--- src/rtl/fan_adder_arb.sv ---
// fan_adder_arb: round-robin arbiter time-sharing one fan_adder between NUM_REQ requesters.
//   clk, rst_n                          : clock, asynchronous active-low reset
//   req_valid/req_ready                 : per-requester handshake (ready is one-hot or zero)
//   req_mode/req_data/req_tag/req_sel   : per-requester job fields, requester r at slice r
//   fan_add_en/fan_bypass_en/fan_in/
//   fan_edge_tag_in/fan_sel             : issue-stage drive of the shared adder
//   fan_out/fan_out_valid/fan_edge_tag_out : combinational adder result
//   rsp_valid/rsp_ready/rsp_id/rsp_data/
//   rsp_out_valid/rsp_edge_tag/rsp_err  : response stage
//   FAN_ARB_FIXED_PRIO_EN               : when defined, lowest index wins and the pointer is removed
module fan_adder_arb #(
   parameter int NUM_REQ = 4,
   parameter int DW_DATA = 8,
   parameter int NUM_IN  = 2,
   parameter int SEL_IN  = 2,
   parameter int ID_W    = $clog2(NUM_REQ)
) (
   input  logic                              clk,
   input  logic                              rst_n,
   input  logic [NUM_REQ-1:0]                req_valid,
   output logic [NUM_REQ-1:0]                req_ready,
   input  logic [2*NUM_REQ-1:0]              req_mode,
   input  logic [DW_DATA*NUM_IN*NUM_REQ-1:0] req_data,
   input  logic [2*NUM_IN*NUM_REQ-1:0]       req_tag,
   input  logic [SEL_IN*2*NUM_REQ-1:0]       req_sel,
   output logic                              fan_add_en,
   output logic                              fan_bypass_en,
   output logic [DW_DATA*NUM_IN-1:0]         fan_in,
   output logic [2*NUM_IN-1:0]               fan_edge_tag_in,
   output logic [SEL_IN*2-1:0]               fan_sel,
   input  logic [2*DW_DATA-1:0]              fan_out,
   input  logic [1:0]                        fan_out_valid,
   input  logic [3:0]                        fan_edge_tag_out,
   output logic                              rsp_valid,
   input  logic                              rsp_ready,
   output logic [ID_W-1:0]                   rsp_id,
   output logic [2*DW_DATA-1:0]              rsp_data,
   output logic [1:0]                        rsp_out_valid,
   output logic [3:0]                        rsp_edge_tag,
   output logic                              rsp_err
);
   localparam int DW_JOB = DW_DATA*NUM_IN;
   localparam int TW     = 2*NUM_IN;
   localparam int SW     = SEL_IN*2;
   logic              iss_valid_q, iss_valid_d;
   logic [1:0]        iss_mode_q, iss_mode_d;
   logic [DW_JOB-1:0] iss_data_q, iss_data_d;
   logic [TW-1:0]     iss_tag_q, iss_tag_d;
   logic [SW-1:0]     iss_sel_q, iss_sel_d;
   logic [ID_W-1:0]   iss_id_q, iss_id_d;
   logic              rsp_valid_q, rsp_valid_d;
   logic [ID_W-1:0]   rsp_id_q, rsp_id_d;
   logic [2*DW_DATA-1:0] rsp_data_q, rsp_data_d;
   logic [1:0]        rsp_out_valid_q, rsp_out_valid_d;
   logic [3:0]        rsp_edge_tag_q, rsp_edge_tag_d;
   logic              rsp_err_q, rsp_err_d;
   logic              rsp_adv, iss_adv, accept, gnt_found, iss_err;
   logic [ID_W-1:0]   gnt_id;
`ifndef FAN_ARB_FIXED_PRIO_EN
   logic [ID_W-1:0]   ptr_q, ptr_d;
`endif
   assign rsp_adv = !rsp_valid_q || rsp_ready;
   assign iss_adv = !iss_valid_q || rsp_adv;
   // Search order for the winner; the last match in the loop is the highest-priority one.
   always_comb begin
      gnt_found = 1'b0;
      gnt_id    = '0;
`ifdef FAN_ARB_FIXED_PRIO_EN
      for (int i = NUM_REQ-1; i >= 0; i--)
         if (req_valid[i]) begin
            gnt_found = 1'b1;
            gnt_id    = ID_W'(i);
         end
`else
      for (int i = NUM_REQ; i >= 1; i--)
         if (req_valid[(int'(ptr_q) + i) % NUM_REQ]) begin
            gnt_found = 1'b1;
            gnt_id    = ID_W'((int'(ptr_q) + i) % NUM_REQ);
         end
`endif
   end
   // Ready is forced low while reset is asserted so no requester sees a phantom accept.
   always_comb begin
      req_ready = '0;
      if (rst_n && iss_adv && gnt_found) req_ready[gnt_id] = 1'b1;
   end
   assign accept = |req_ready;
   always_comb begin
      iss_valid_d = iss_adv ? accept : iss_valid_q;
      iss_mode_d  = iss_mode_q;
      iss_data_d  = iss_data_q;
      iss_tag_d   = iss_tag_q;
      iss_sel_d   = iss_sel_q;
      iss_id_d    = iss_id_q;
      if (iss_adv) begin
         iss_mode_d = accept ? req_mode[int'(gnt_id)*2 +: 2] : '0;
         iss_data_d = accept ? req_data[int'(gnt_id)*DW_JOB +: DW_JOB] : '0;
         iss_tag_d  = accept ? req_tag[int'(gnt_id)*TW +: TW] : '0;
         iss_sel_d  = accept ? req_sel[int'(gnt_id)*SW +: SW] : '0;
         iss_id_d   = accept ? gnt_id : '0;
      end
   end
`ifndef FAN_ARB_FIXED_PRIO_EN
   assign ptr_d = accept ? gnt_id : ptr_q;
`endif
   // Modes 00 and 11 are accepted but never enable the adder; their response is zeroed and flagged.
   assign iss_err = iss_mode_q[0] == iss_mode_q[1];
   always_comb begin
      rsp_valid_d     = rsp_adv ? iss_valid_q : rsp_valid_q;
      rsp_id_d        = rsp_id_q;
      rsp_data_d      = rsp_data_q;
      rsp_out_valid_d = rsp_out_valid_q;
      rsp_edge_tag_d  = rsp_edge_tag_q;
      rsp_err_d       = rsp_err_q;
      if (rsp_adv && iss_valid_q) begin
         rsp_id_d        = iss_id_q;
         rsp_data_d      = iss_err ? '0 : fan_out;
         rsp_out_valid_d = iss_err ? '0 : fan_out_valid;
         rsp_edge_tag_d  = iss_err ? '0 : fan_edge_tag_out;
         rsp_err_d       = iss_err;
      end
   end
   always_ff @(posedge clk or negedge rst_n) begin
      if (!rst_n) begin
         iss_valid_q     <= 1'b0;
         iss_mode_q      <= '0;
         iss_data_q      <= '0;
         iss_tag_q       <= '0;
         iss_sel_q       <= '0;
         iss_id_q        <= '0;
         rsp_valid_q     <= 1'b0;
         rsp_id_q        <= '0;
         rsp_data_q      <= '0;
         rsp_out_valid_q <= '0;
         rsp_edge_tag_q  <= '0;
         rsp_err_q       <= 1'b0;
`ifndef FAN_ARB_FIXED_PRIO_EN
         ptr_q           <= ID_W'(NUM_REQ-1);
`endif
      end else begin
         iss_valid_q     <= iss_valid_d;
         iss_mode_q      <= iss_mode_d;
         iss_data_q      <= iss_data_d;
         iss_tag_q       <= iss_tag_d;
         iss_sel_q       <= iss_sel_d;
         iss_id_q        <= iss_id_d;
         rsp_valid_q     <= rsp_valid_d;
         rsp_id_q        <= rsp_id_d;
         rsp_data_q      <= rsp_data_d;
         rsp_out_valid_q <= rsp_out_valid_d;
         rsp_edge_tag_q  <= rsp_edge_tag_d;
         rsp_err_q       <= rsp_err_d;
`ifndef FAN_ARB_FIXED_PRIO_EN
         ptr_q           <= ptr_d;
`endif
      end
   end
   assign fan_add_en      = iss_valid_q && iss_mode_q == 2'b01;
   assign fan_bypass_en   = iss_valid_q && iss_mode_q == 2'b10;
   assign fan_in          = iss_valid_q ? iss_data_q : '0;
   assign fan_edge_tag_in = iss_valid_q ? iss_tag_q : '0;
   assign fan_sel         = iss_valid_q ? iss_sel_q : '0;
   assign rsp_valid       = rsp_valid_q;
   assign rsp_id          = rsp_id_q;
   assign rsp_data        = rsp_data_q;
   assign rsp_out_valid   = rsp_out_valid_q;
   assign rsp_edge_tag    = rsp_edge_tag_q;
   assign rsp_err         = rsp_err_q;
endmodule

--- config.mk ---
export PLATFORM = asap7
export DESIGN_NAME = fan_adder_arb
export DESIGN_NICKNAME = d
export VERILOG_FILES = /design/src/rtl/fan_adder_arb.sv
export SDC_FILE = /design/constraint.sdc
export NUM_CORES = 1
export LEC_CHECK = 0
export ABC_AREA = 1
export BUFFER_PORTS_ARGS = -buffer_cell BUFx2_ASAP7_75t_R
export CELL_PAD_IN_SITES_DETAIL_PLACEMENT = 1
export CELL_PAD_IN_SITES_GLOBAL_PLACEMENT = 1
export CORE_MARGIN = 1.5
export CORE_UTILIZATION = 39
export CORNER = BC
export CTS_CLUSTER_SIZE = 24
export DETAILED_ROUTE_END_ITERATION = 16
export HOLD_SLACK_MARGIN = 3.0
export PLACE_DENSITY_LB_ADDON = 0.08
export SLEW_MARGIN = 20
export SYNTH_ARGS = -nofsm -noshare
export SYNTH_HDL_FRONTEND = slang
export SYNTH_SLANG_ARGS = --single-unit
--- constraint.sdc ---
# times in ps, capacitances in fF
create_clock -name clk -period 375 [get_ports clk]
set_clock_uncertainty 15 [all_clocks]
set_input_delay 0 -clock clk [delete_from_list [all_inputs] [get_ports clk]]
set_output_delay 0 -clock clk [all_outputs]
set_load 5 [all_outputs]
# == After elaboration in Yosys (flattened, before gate mapping) ==
# Index checks and enable logic that the tools add are counted.
# totals
reg_bits,57
input_bits,133
out_inout_bits,56
wordCells,83
# classes
bitwise_logic,4
eq_ne,3
order_cmp,6
mux,34
n_shift,4
n_addsub,4
reduce_logical,15
# op_table
operator,count
$shiftx A64 B7 Y16,1
$mux W16,3
$shiftx A16 B5 Y4,2
$mux W4,6
$lt A3 B4 Y1 const B,4
$mux W2,7
$mux W1,13
$bmux W1 S2,4
$reduce_or A2 Y1,4
$shiftx A8 B4 Y2,1
$logic_and A1 B1 Y1,6
$add A2 B1 Y2 const B,2
$add A2 B2 Y2 const B,2
$and A1 B1 Y1 const A,4
$reduce_or A4 Y1,1
$lt A2 B3 Y1 const B,1
$demux W1 S2,1
$eq A2 B1 Y1 const B,1
$eq A2 B2 Y1 const B,1
$ge A2 B1 Y1 const B,1
$logic_not A1 Y1,2
$logic_or A1 B1 Y1,2
$eq A1 B1 Y1,1

# == Depth between registers and ports, before layout ==
# Gate-level depths: netlist of run 1.
# depth
word_depth,17
mapped_depth,14
mapped_depth_nobuf,12

# == Worst setup path after synthesis of run 1 ==
# Ideal clock, no wire load.
# synth_path
kind,reg2reg
from,reg ptr_q[0]
to,reg iss_data_q[3]
period_less_slack_ps,275.0
setup_slack_ps,100.0
setup_ps,15.0
t_required_ps,345.0
n_path_buf,3
stages_incl_launch_ff,15
t_arrival_ps,244.9
path_cell_list,DFFASRHQNx1 -> BUFx6f -> BUFx12f -> NAND2x1 -> AOI21x1 -> NOR2x1 -> INVx1 -> OAI21x1 -> NOR2x2 -> NOR2x2 -> BUFx6f -> NOR2x1 -> NOR2x1 -> NAND2x1 -> NAND2x1
# synth_between
elab_chain_cells,15
elab_cells_between_ends,34
cone_classes,add/sub (4); order compare (2); shift (1); mux (24); reduce/logical (3)
# synth_lines
element,line_no,text
start: declaration,60,"logic [ID_W-1:0] ptr_q, ptr_d;"
start signal: assignment,138,ptr_q <= ID_W'(NUM_REQ-1);
start signal: assignment,154,ptr_q <= ptr_d;
$add A2 B1 Y2,"76, 78",
$bmux W1 S2,76,if (req_valid[(int'(ptr_q) + i) % NUM_REQ]) begin
$mux W1 (implied by the code) (2 in a row),76,
$mux W2 (4 in a row),76,
$lt A2 B3 Y1 (implied by the code) or $ge A2 B1 Y1 (tied branches),85,if (rst_n && iss_adv && gnt_found) req_ready[gnt_id] = 1'b1;
$logic_and A1 B1 Y1 (implied by the code),85,
$mux W1 (implied by the code),85,
$demux W1 S2,85,
$mux W4,85,
$reduce_or A4 Y1,87,assign accept = |req_ready;
$mux W16 *,97,iss_data_d = accept ? req_data[int'(gnt_id)*DW_JOB +: DW_JOB] : '0;
end signal: assignment,143,iss_data_q <= iss_data_d;
end: declaration,47,"logic [DW_JOB-1:0] iss_data_q, iss_data_d;"
# Every way passes the cells marked *; elsewhere a longest branch is shown, timed or not. The select of a mux whose other input is x is not followed.
# A chain may end at the register's enable or synchronous reset.

# == Final worst setup path of run 1 ==
# layout_path
from,reg ptr_q[0]
to,reg iss_tag_q[3]
# layout_between
elab_chain_cells,15
elab_cells_between_ends,34
cone_classes,add/sub (4); order compare (2); shift (1); mux (24); reduce/logical (3)
# layout_lines
element,line_no,text
$add A2 B1 Y2,"76, 78",
$bmux W1 S2,76,
$mux W1 (implied by the code) (2 in a row),76,
$mux W2 (4 in a row),76,
$lt A2 B3 Y1 (implied by the code) or $ge A2 B1 Y1 (tied branches),85,
$logic_and A1 B1 Y1 (implied by the code),85,
$mux W1 (implied by the code),85,
$demux W1 S2,85,
$mux W4,85,
$reduce_or A4 Y1,87,
$mux W4 *,98,iss_tag_d = accept ? req_tag[int'(gnt_id)*TW +: TW] : '0;
end signal: assignment,144,iss_tag_q <= iss_tag_d;
end: declaration,48,"logic [TW-1:0] iss_tag_q, iss_tag_d;"
# Marked as above.

==> results.toml, run 1 <==
[status]
run_status = "finished with violations"
failed_checks = "hold timing"

[cells_and_area]
mostFrequentLayoutCells = "BUFx2_ASAP7_75t_R, OAI21x1_ASAP7_75t_R, NOR2x1_ASAP7_75t_R"
final.fill_count = 1537
layout.nets = 1272
mostFrequentLayoutCell = "BUFx2_ASAP7_75t_R"
final_layout_size_suffix_gt1_share_pct = 56.9
finish.cell_count_without_fillers = 1235
fin_util_pct = 70.4
insertedDiodeCount = 0
area_growth_pct = 75.2

[sta]
layout_setup_ws_ps = 2.66
finalSetupViolCount = 0
finalCriticalPeriod_ps = 372
slew_headroom_pct = 60.0
timing_worst_slew_pin_value_ps = 128
fin_hold_ws_ps = -24.0
max_clock_freq_ghz = 2.69
slew_viol_final = 0
setup-tns-final_ps = 0
min_period_over_period_pct = 99.3
hold_violation_total_from_the_final_report = 6

[cts]
clock_latency_ps = 47
clock-root-buffer = "BUFx4_ASAP7_75t_R"
clock_sink_count = 57
gates_resized_cts_repair = 0
cts_htree_levels = 3
cts_buffers = 9
tritoncts = "built"
cts.reportedPaths.clkPinSlew_ps = 15
clock_path_buffers = 2

[worst_setup_path]
regToRegSetupSlack_ps = 3
critical_path.startpoint_type = "flip-flop"
cp-end-kind = "flip-flop"
cp_data_required_time_ps = 393
arrival_ps = 391
timing.critical_path.fanout_max = 18
path_class = "flip-flop to flip-flop"

[global_route]
global_route.usage.total_pct = 10.7
first_global_vias = 6507
grt_remaining_overflow = 0
grt_max_degree = 58
grt_pass1_wl_um = 3350

[routing]
iteration_count_of_the_initial_detailed_routing_pass = 4
vias_per_cell = 6.38
detail_route.wirelength_um = 3020
drt.antenna.violating_nets = 0
wl_per_cell_um = 2.45
vias_post_dr = 7876
number_of_violations_reported_at_the_end_of_detailed_routing_iteration_0 = 86
drcViolationCount = 0

[synth]
ys_seq_area_share_pct = 34.0
synth_cell_types = 22
ys.warnings.count = 1
synthesis.area_per_instance_um2 = 0.125
synthesis.area_um2 = 63.6
yosys_register_bits = 57
synth_cells = 510

[worst_hold_path]
worstHoldPathType = "primary input to flip-flop"

[floorplanning]
core_ar_um2 = 158
top_level_ports = 189
row_count = 46
fp.dieW_um = 15.8
die-area_um2 = 249
starting_density_pct = 40.2
die_h_um = 15.8

[place]
place.detailed.instances = 833
preCtsSetupSlack_ps = 40.8
io_buffer_count = 188
gp_routability_congestion = 0.560
post-dp-hpwl_um = 1490

[power]
leakagePower_nw = 61.0
power.ir.vdd_worst_mv = 13.2
cellPowerDensity_nw_per_um2 = 28600

[job]
drv.max_cap_violation_count = 0
worst paths after layout:
check	from	to	depth (start not counted)
max reg2reg	ptr_q[0]$_DFFE_PN1P_	iss_tag_q[3]$_DFFE_PN0P_	17
min reg2reg	rsp_err$_DFFE_PN0P_	rsp_err$_DFFE_PN0P_	1
max	ptr_q[0]$_DFFE_PN1P_	iss_tag_q[3]$_DFFE_PN0P_	17
max in group asynchronous	rst_n	iss_data_q[15]$_DFFE_PN0P_	6
min	req_data[32]	iss_data_q[0]$_DFFE_PN0P_	6
min in group asynchronous	rst_n	iss_sel_q[0]$_DFFE_PN0P_	5
layout make-up:
cell class                 instances  area (um^2)  area share, %
timing repair buffer             590         43.3           38.8
multi-input combinational        357         36.5           32.8
sequential                        57         21.6           19.4
inverter                          67         2.96           2.65
tap                               92         2.68           2.41
tie                               57         2.49           2.24
clock buffer                      14         1.85           1.66
clock inverter                     1       0.0729         0.0654
what timing repair did:
item	4_1_cts	5_1_grt
setup endpoints to repair	1	0
hold buffers	176	207
setup buffers	4	0
endpoints found under the hold margin	110	105
flip-flops by register name (all words and copies together) (netlist names):
name	count
iss_valid_q	1
iss_mode_q	2
iss_sel_q	4
rsp_valid	1
rsp_edge_tag	4
iss_data_q	16
ptr_q	2
rsp_data	16
iss_id_q	2
rsp_out_valid	2
rsp_id	2
iss_tag_q	4
rsp_err	1
synthesized netlist by cell type:
| cell | number | share of area (%) |
|---|---|---|
| AOI21x1_ASAP7_75t_R | 23 | 4.2 |
| OA22x2_ASAP7_75t_R | 1 | 0.23 |
| BUFx2_ASAP7_75t_R | 21 | 2.4 |
| BUFx6f_ASAP7_75t_R | 3 | 0.69 |
| INVx1_ASAP7_75t_R | 65 | 4.5 |
| NAND2x1_ASAP7_75t_R | 78 | 11 |
| INVx2_ASAP7_75t_R | 2 | 0.18 |
| DFFASRHQNx1_ASAP7_75t_R | 57 | 34 |
| NOR2x1_ASAP7_75t_R | 83 | 11 |
| NOR2x2_ASAP7_75t_R | 4 | 0.92 |
| AO21x1_ASAP7_75t_R | 6 | 0.82 |
| AND3x1_ASAP7_75t_R | 5 | 0.69 |
| NAND3x1_ASAP7_75t_R | 6 | 1.5 |
| BUFx3_ASAP7_75t_R | 3 | 0.41 |
| AND2x2_ASAP7_75t_R | 27 | 3.7 |
| XNOR2x2_ASAP7_75t_R | 1 | 0.25 |
| XOR2x2_ASAP7_75t_R | 1 | 0.25 |
| BUFx12f_ASAP7_75t_R | 1 | 0.41 |
| AO22x1_ASAP7_75t_R | 22 | 4.5 |
| OAI21x1_ASAP7_75t_R | 91 | 17 |
| TIEHIx1_ASAP7_75t_R | 1 | 0.069 |
| OA21x2_ASAP7_75t_R | 9 | 1.4 |
cells by family (layout without fill, tap and decap cells):
logic type                Yosys count  count (layout)  synth area share, %
xor gates and xnor gates            2               2                0.504
other                               1              57               0.0687
buffers and inverters              95             672                 8.57
AOI/OAI and AO/OA                 152             152                 27.9
and+or+nand+nor                   203             203                 29.0
DFF                                57              57                 34.0
critical path, cell delays in order, from the launching register on:
cell,delay [ps]
DFFASRHQNx1_ASAP7_75t_R,47
BUFx3_ASAP7_75t_R,22
INVx2_ASAP7_75t_R,17
NAND2x1_ASAP7_75t_R,14
AOI21x1_ASAP7_75t_R,15
NOR2x1_ASAP7_75t_R,16
AOI21x1_ASAP7_75t_R,21
NOR2x2_ASAP7_75t_R,24
NOR2x2_ASAP7_75t_R,40
NOR2x1_ASAP7_75t_R,16
BUFx2_ASAP7_75t_R,18
NOR2x1_ASAP7_75t_R,7
BUFx2_ASAP7_75t_R,14
NAND2x1_ASAP7_75t_R,6
BUFx2_ASAP7_75t_R,15
NAND2x1_ASAP7_75t_R,8
BUFx2_ASAP7_75t_R,14
BUFx2_ASAP7_75t_R,12
through the flow:
step	instance area [um^2]	hold WS, ps	power [mW]
after floorplan	66.1	-40.8	1.91
after global placement	81.3	-4.68	2.14
after detailed placement	81.3	-4.28	2.17
after CTS	96.4	-37.3	2.68
after global routing	111	-24.2	3.28
final	111	-24.0	3.19
power breakdown:
group,switching [mW],internal [mW],total [mW],leakage (nW)
clock,0.0890,0.124,0.213,1.57
sequential,0.0500,0.347,0.397,6.18
combinational,1.45,1.13,2.58,53.2
total,1.59,1.60,3.19,61.0
routing by layer:
metal  wire (um)  track usage, %  part of all wire, %
M2           919            21.6                   30
M4           325            3.44                   11
M5           180            4.92                  6.0
M7             0               0                    0
M6             0               0                    0
M3          1600            22.1                   53
Power figures use the tool's default switching activity.
==> inputs of run 2 (changes only) <==
Settings changed: MAX_ROUTING_LAYER set to M5.
Clock period 375 ps to 405 ps, I/O delays scaled along.
==> run 2 against run 1 <==
The run still ends with hold timing unresolved; global-route usage is 2.7 points higher; utilization shrank 0.41 points; sequential share of layout area increased by 0.11 points; largest cell class unchanged; routed wire length fell by 1.5%; combinational power down 8.9%.
==> results.toml, run 2 (synthesis gave the netlist of run 1 again) <==
[floorplanning]
die-area_um2 = 249
starting_density_pct = 40.2
core_ar_um2 = 158
row_count = 46
top_level_ports = 189
fp.dieW_um = 15.8
die_h_um = 15.8

[cells_and_area]
final.fill_count = 1534
fin_util_pct = 70.0
seqCellArea_um2 = 21.6
area_growth_pct = 74.2
final_layout_size_suffix_gt1_share_pct = 56.6
final_design_area_no_fill_um2 = 111
mostFrequentLayoutCells = "BUFx2_ASAP7_75t_R, OAI21x1_ASAP7_75t_R, NOR2x1_ASAP7_75t_R"
insertedDiodeCount = 0
area_occupied_by_multi_input_gates_um2 = 36.5
layout.nets = 1264
mostFrequentLayoutCell = "BUFx2_ASAP7_75t_R"

[worst_hold_path]
hold_path_end = "iss_data_q[1]$_DFFE_PN0P_"
worst_hold_path.num_cells = 6
holdCritStartpoint = "req_data[33]"
worstHoldPathType = "primary input to flip-flop"

[routing]
vias_per_cell = 6.27
number_of_violations_reported_at_the_end_of_detailed_routing_iteration_0 = 104
iteration_count_of_the_initial_detailed_routing_pass = 4
detail_route.wirelength_um = 2980
drcViolationCount = 0
wl_per_cell_um = 2.43
drt.antenna.violating_nets = 0
vias_post_dr = 7691

[sta]
max_clock_freq_ghz = 2.52
min_period_over_period_pct = 98.0
finalCriticalPeriod_ps = 397
slew_headroom_pct = 57.3
timing_worst_slew_pin_value_ps = 137
finalSetupViolCount = 0
slew_viol_final = 0
hold_violation_total_from_the_final_report = 9
fin_hold_ws_ps = -24.2

[worst_setup_path]
path_class = "flip-flop to flip-flop"
worst_setup_path_startpoint = "ptr_q[0]$_DFFE_PN1P_"
r2r_cells = 17
critical_path.startpoint_type = "flip-flop"
timing.rr.end = "iss_sel_q[2]$_DFFE_PN0P_"
cp-end-kind = "flip-flop"
r2r-start = "ptr_q[0]$_DFFE_PN1P_"
arrival_ps = 414
cp_data_required_time_ps = 423
regToRegSetupSlack_ps = 8
timing.critical_path.fanout_max = 10

[cts]
gates_resized_cts_repair = 0
tritoncts = "built"
clock_sink_count = 57
clock_path_buffers = 2
cts_buffers = 9
clock_latency_ps = 46
cts_htree_levels = 3
clock-root-buffer = "BUFx4_ASAP7_75t_R"
cts.reportedPaths.clkPinSlew_ps = 15
post_cts.repair.setup_buffers = 0

[global_route]
grt_max_degree = 58
grt_pass1_wl_um = 3230
global_route.usage.total_pct = 13.4
grt_remaining_overflow = 0
first_global_vias = 6435

[place]
gp_routability_congestion = 0.595
dpl_cell_area_um2 = 81.3
io_buffer_count = 188
post-dp-hpwl_um = 1490

[power]
sw_frac_of_total_pct = 49.7
leakagePower_nw = 60.6
p_int_mw = 1.47
clock_power_share_pct = 6.6
power.ir.vdd_worst_mv = 8.52
cellPowerDensity_nw_per_um2 = 26300
p_switching_mw = 1.45
p_comb_share_pct = 80.6
seq_power_share_pct = 12.7

[job]
drv.max_cap_violation_count = 0

[status]
run_status = "finished with violations"
failed_checks = "hold timing"
run 2: changes by cell type in the layout (fill, tap and decap cells not counted), sizes merged:
cell  before  now
BUF      604  596
run 2: worst max-delay path by stage:
stage	slack [ps]	cells past startpoint	to
floorplan	130	14	iss_data_q[3]$_DFFE_PN0P_
global placement	86	11	iss_data_q[14]$_DFFE_PN0P_
detailed placement	78	11	iss_data_q[14]$_DFFE_PN0P_
CTS	29	16	iss_data_q[14]$_DFFE_PN0P_
global route	-4	17	iss_data_q[0]$_DFFE_PN0P_
finish	8	17	iss_sel_q[2]$_DFFE_PN0P_
run 2: area by class of cell:
| cell class | instances | share of cell area [%] |
|---|---|---|
| repair buffers | 582 | 38.5 |
| multi-input cells | 357 | 33.0 |
| flip-flops and latches | 57 | 19.5 |
| inverters | 67 | 2.67 |
| well taps | 92 | 2.42 |
| tie cells | 57 | 2.25 |
| clock buffers | 14 | 1.63 |
| clock inverters | 1 | 0.0658 |
run 2: worst max-delay path: stages, from the launching register on:
cell,delay [ps]
DFFASRHQNx1_ASAP7_75t_R,71
INVx2_ASAP7_75t_R,32
NAND2x1_ASAP7_75t_R,16
AOI21x1_ASAP7_75t_R,16
NOR2x1_ASAP7_75t_R,15
INVx1_ASAP7_75t_R,11
OAI21x1_ASAP7_75t_R,16
NOR2x1_ASAP7_75t_R,41
BUFx3_ASAP7_75t_R,34
OAI21x1_ASAP7_75t_R,10
BUFx2_ASAP7_75t_R,18
NAND2x1_ASAP7_75t_R,7
BUFx2_ASAP7_75t_R,15
AOI21x1_ASAP7_75t_R,7
BUFx2_ASAP7_75t_R,18
NAND2x1_ASAP7_75t_R,9
BUFx2_ASAP7_75t_R,13
BUFx2_ASAP7_75t_R,12
run 2: timing repair:
item	CTS	global route
hold endpoints to repair	110	107
hold buffers	171	209
endpoints found under the setup margin	0	0
run 2: per-stage QoR:
stage          TNS, ps  hold WS, ps  total power [mW]  worst slack [ps]  instances
2_1_floorplan        0        -40.8              1.77               130        566
5_1_grt          -10.8        -23.8              3.01             -4.28       1227
3_3_place_gp         0        -4.58              1.98              85.7        832
4_1_cts              0        -37.1              2.45              29.2       1018
3_5_place_dp         0        -3.96              2.00              78.4        832
6_report             0        -24.2              2.92              8.13       1227
run 2: power groups by stage:
stage                     Sequential (mW)  Clock [mW]  Combinational [mW]
after floorplan                     0.360           0                1.41
after global placement              0.368           0                1.61
after detailed placement            0.370           0                1.63
after CTS                           0.366       0.192                1.89
after global routing                0.376       0.200                2.43
final                               0.372       0.194                2.35
run 2: metal layers:
metal / global-route usage (%) / wire, um / up-vias
M7: - / 0 / -
M6: - / 0 / 0
M5: 5.23 / 175 / 0
M4: 3.15 / 292 / 135
M3: 20.6 / 1570 / 609
M2: 21.5 / 934 / 4140
M1: - / - / 2807
==> inputs of run 3 (changes only) <==
Settings changed: CTS_BUF_LIST set to BUFx16f_ASAP7_75t_R.
==> run 3 against run 2 <==
The run now ends clean; non-clock buffer count down 44; maximum frequency up 0.74%; sequential power about the same; power down 0.16%; clock power up 60%; via count down 4.0%; flip-flop and latch count unchanged; critical endpoint is now iss_data_q[6]$_DFFE_PN0P_; highest routed layer unchanged.
==> results.toml, run 3 (synthesis gave the netlist of run 1 again) <==
[worst_setup_path]
timing.critical_path.fanout_max = 13
sequence_of_cells_on_the_critical_path = "BUFx3 -> NAND2x1 -> OAI21x1 -> NAND2x1 -> NAND2x1 -> AOI21x1 -> NOR2x1 -> BUFx3 -> OAI21x1 -> BUFx2 -> NAND2x1 -> BUFx2 -> AOI21x1 -> BUFx2 -> NAND2x1 -> BUFx2"
arrival_ps = 411
crit_path_frequent_cell = "NAND2x1_ASAP7_75t_R"
cp_data_required_time_ps = 422
worst_path_largest_cell_delay_ps = 69
cpLargestDelayFamily = "buffers and inverters"
path_class = "flip-flop to flip-flop"
worstPathBufferInverterCount = 6
regToRegSetupSlack_ps = 11
critical_path.startpoint_type = "flip-flop"
cp-end-kind = "flip-flop"
timing.critical_path.slowest_stage_cell = "DFFASRHQNx1_ASAP7_75t_R"

[global_route]
grt_pass1_wl_um = 3310
m4_track_utilization_from_global_routing_pct = 3.80
grt_busiest_layer = "M2"
grt_util_m2_pct = 21.7
first_global_vias = 6432
grt_remaining_overflow = 0
global_route.usage.m3_pct = 21.5
grt_max_degree = 58
global_route.usage.total_pct = 13.7

[power]
p_switching_mw = 1.44
seq_power_share_pct = 12.8
power.ir.vdd_worst_mv = 8.92
leakagePower_nw = 60.0
cellPowerDensity_nw_per_um2 = 26700
p_int_mw = 1.48
clock_power_share_pct = 10.6
p_comb_share_pct = 76.6
sw_frac_of_total_pct = 49.2
total_power_after_layout_mw = 2.91

[sta]
timing_worst_slew_pin_value_ps = 177
slew_headroom_pct = 44.8
max_clock_freq_ghz = 2.54
min_period_over_period_pct = 97.3
setup-tns-final_ps = 0
rsz_0062_raised_after_global_routing = "no"
hold_violation_total_from_the_final_report = 0
finalCriticalPeriod_ps = 394
finalSetupViolCount = 0
slew_viol_final = 0

[floorplanning]
row_count = 46
die_h_um = 15.8
core_ar_um2 = 158
fp.dieW_um = 15.8
top_level_ports = 189
starting_density_pct = 40.2
die-area_um2 = 249

[cells_and_area]
final.fill_count = 1462
final_layout_size_suffix_gt1_share_pct = 54.7
mostFrequentLayoutCell = "BUFx2_ASAP7_75t_R"
insertedDiodeCount = 0
layout.nets = 1220
area_growth_pct = 71.3
final_design_area_no_fill_um2 = 109
mostFrequentLayoutCells = "BUFx2_ASAP7_75t_R, OAI21x1_ASAP7_75t_R, NOR2x1_ASAP7_75t_R"

[cts]
post_cts.repair.setup_buffers = 0
tritoncts = "built"
clock_sink_count = 57
clock-root-buffer = "BUFx16f_ASAP7_75t_R"
cts_htree_levels = 3
clock_latency_ps = 38
cts.reportedPaths.clkPinSlew_ps = 8
clock_path_buffers = 2
cts_buffers = 9

[routing]
vias_per_cell = 6.24
iteration_count_of_the_initial_detailed_routing_pass = 4
drt.antenna.violating_nets = 0
wl_per_cell_um = 2.37
vias_post_dr = 7387
drcViolationCount = 0
number_of_violations_reported_at_the_end_of_detailed_routing_iteration_0 = 94
detail_route.wirelength_um = 2800

[job]
drv.max_cap_violation_count = 0

[place]
dpl_cell_area_um2 = 81.3
io_buffer_count = 188
gp_routability_congestion = 0.595
post-dp-hpwl_um = 1490

[worst_hold_path]
worstHoldPathType = "primary input to asynchronous set/reset pin"

[status]
run_status = "complete, no violations"
[run 3: cell types whose count changed in the layout (fill, tap and decap cells not counted)]
cell / change
BUFx4_ASAP7_75t_R: -9
BUFx8_ASAP7_75t_R: -2
BUFx16f_ASAP7_75t_R: +9
BUFx2_ASAP7_75t_R: -45
INVx1_ASAP7_75t_R: +1
INVx2_ASAP7_75t_R: +4
BUFx12_ASAP7_75t_R: -2
[run 3: repair_timing]
item / CTS / global route
hold buffers: 170 / 166
endpoints found under the hold margin: 108 / 104
gates resized for setup: 0 / 0
[run 3: cell type report]
class	count	area (um^2)	area share (%)
Timing Repair Buffer	538	39.5	36.2
Multi-Input combinational cell	357	36.5	33.5
Sequential cell	57	21.6	19.8
Inverter	67	2.96	2.72
Clock buffer	9	2.89	2.65
Tap cell	92	2.68	2.46
Tie cell	57	2.49	2.29
Clock inverter	6	0.350	0.321
[run 3: stage by stage]
stage / utilization, % / instances / hold WS, ps / setup slack [ps]
2_1_floorplan: - / 566 / -40.8 / 130
6_report: 68.9 / 1183 / 0.303 / 11.1
5_1_grt: 68.9 / 1183 / 2.96 / 3.37
3_3_place_gp: 51.3 / 832 / -4.58 / 85.7
3_5_place_dp: 51.3 / 832 / -3.96 / 78.4
4_1_cts: 61.2 / 1017 / -26.0 / 30.1
[run 3: path summary, 6_finish.rpt]
check	startpoint	depth (start not counted)	endpoint
max	ptr_q[0]$_DFFE_PN1P_	16	iss_data_q[6]$_DFFE_PN0P_
min	rst_n	4	iss_data_q[15]$_DFFE_PN0P_
max reg2reg	ptr_q[0]$_DFFE_PN1P_	16	iss_data_q[6]$_DFFE_PN0P_
min reg2reg	rsp_err$_DFFE_PN0P_	1	rsp_err$_DFFE_PN0P_
max in group asynchronous	rst_n	4	ptr_q[0]$_DFFE_PN1P_
min in group clk	req_data[25]	7	iss_data_q[9]$_DFFE_PN0P_
[run 3: power groups by stage]
stage                     Clock, mW  Combinational (mW)  Sequential (mW)
final                         0.310                2.23            0.373
after CTS                     0.310                1.89            0.368
after global placement            0                1.61            0.368
after floorplan                   0                1.41            0.360
after global routing          0.317                2.31            0.376
after detailed placement          0                1.63            0.370
[run 3: layer usage]
metal	part of all wire [%]	up-vias	routed length [um]
M5	6.1	0	171
M7	0	-	0
M6	0	0	0
M2	32	3968	892
M3	52	567	1460
M4	9.9	133	277
M1	-	2719	-
[run 3: worst reg2reg max path, delay by kind of cell (launching register included)]
family                 cells  stage delay [ps]
buffers and inverters      6              138
DFF                        1               69
AOI/OAI and AO/OA          4               57
and+or+nand+nor            6              110
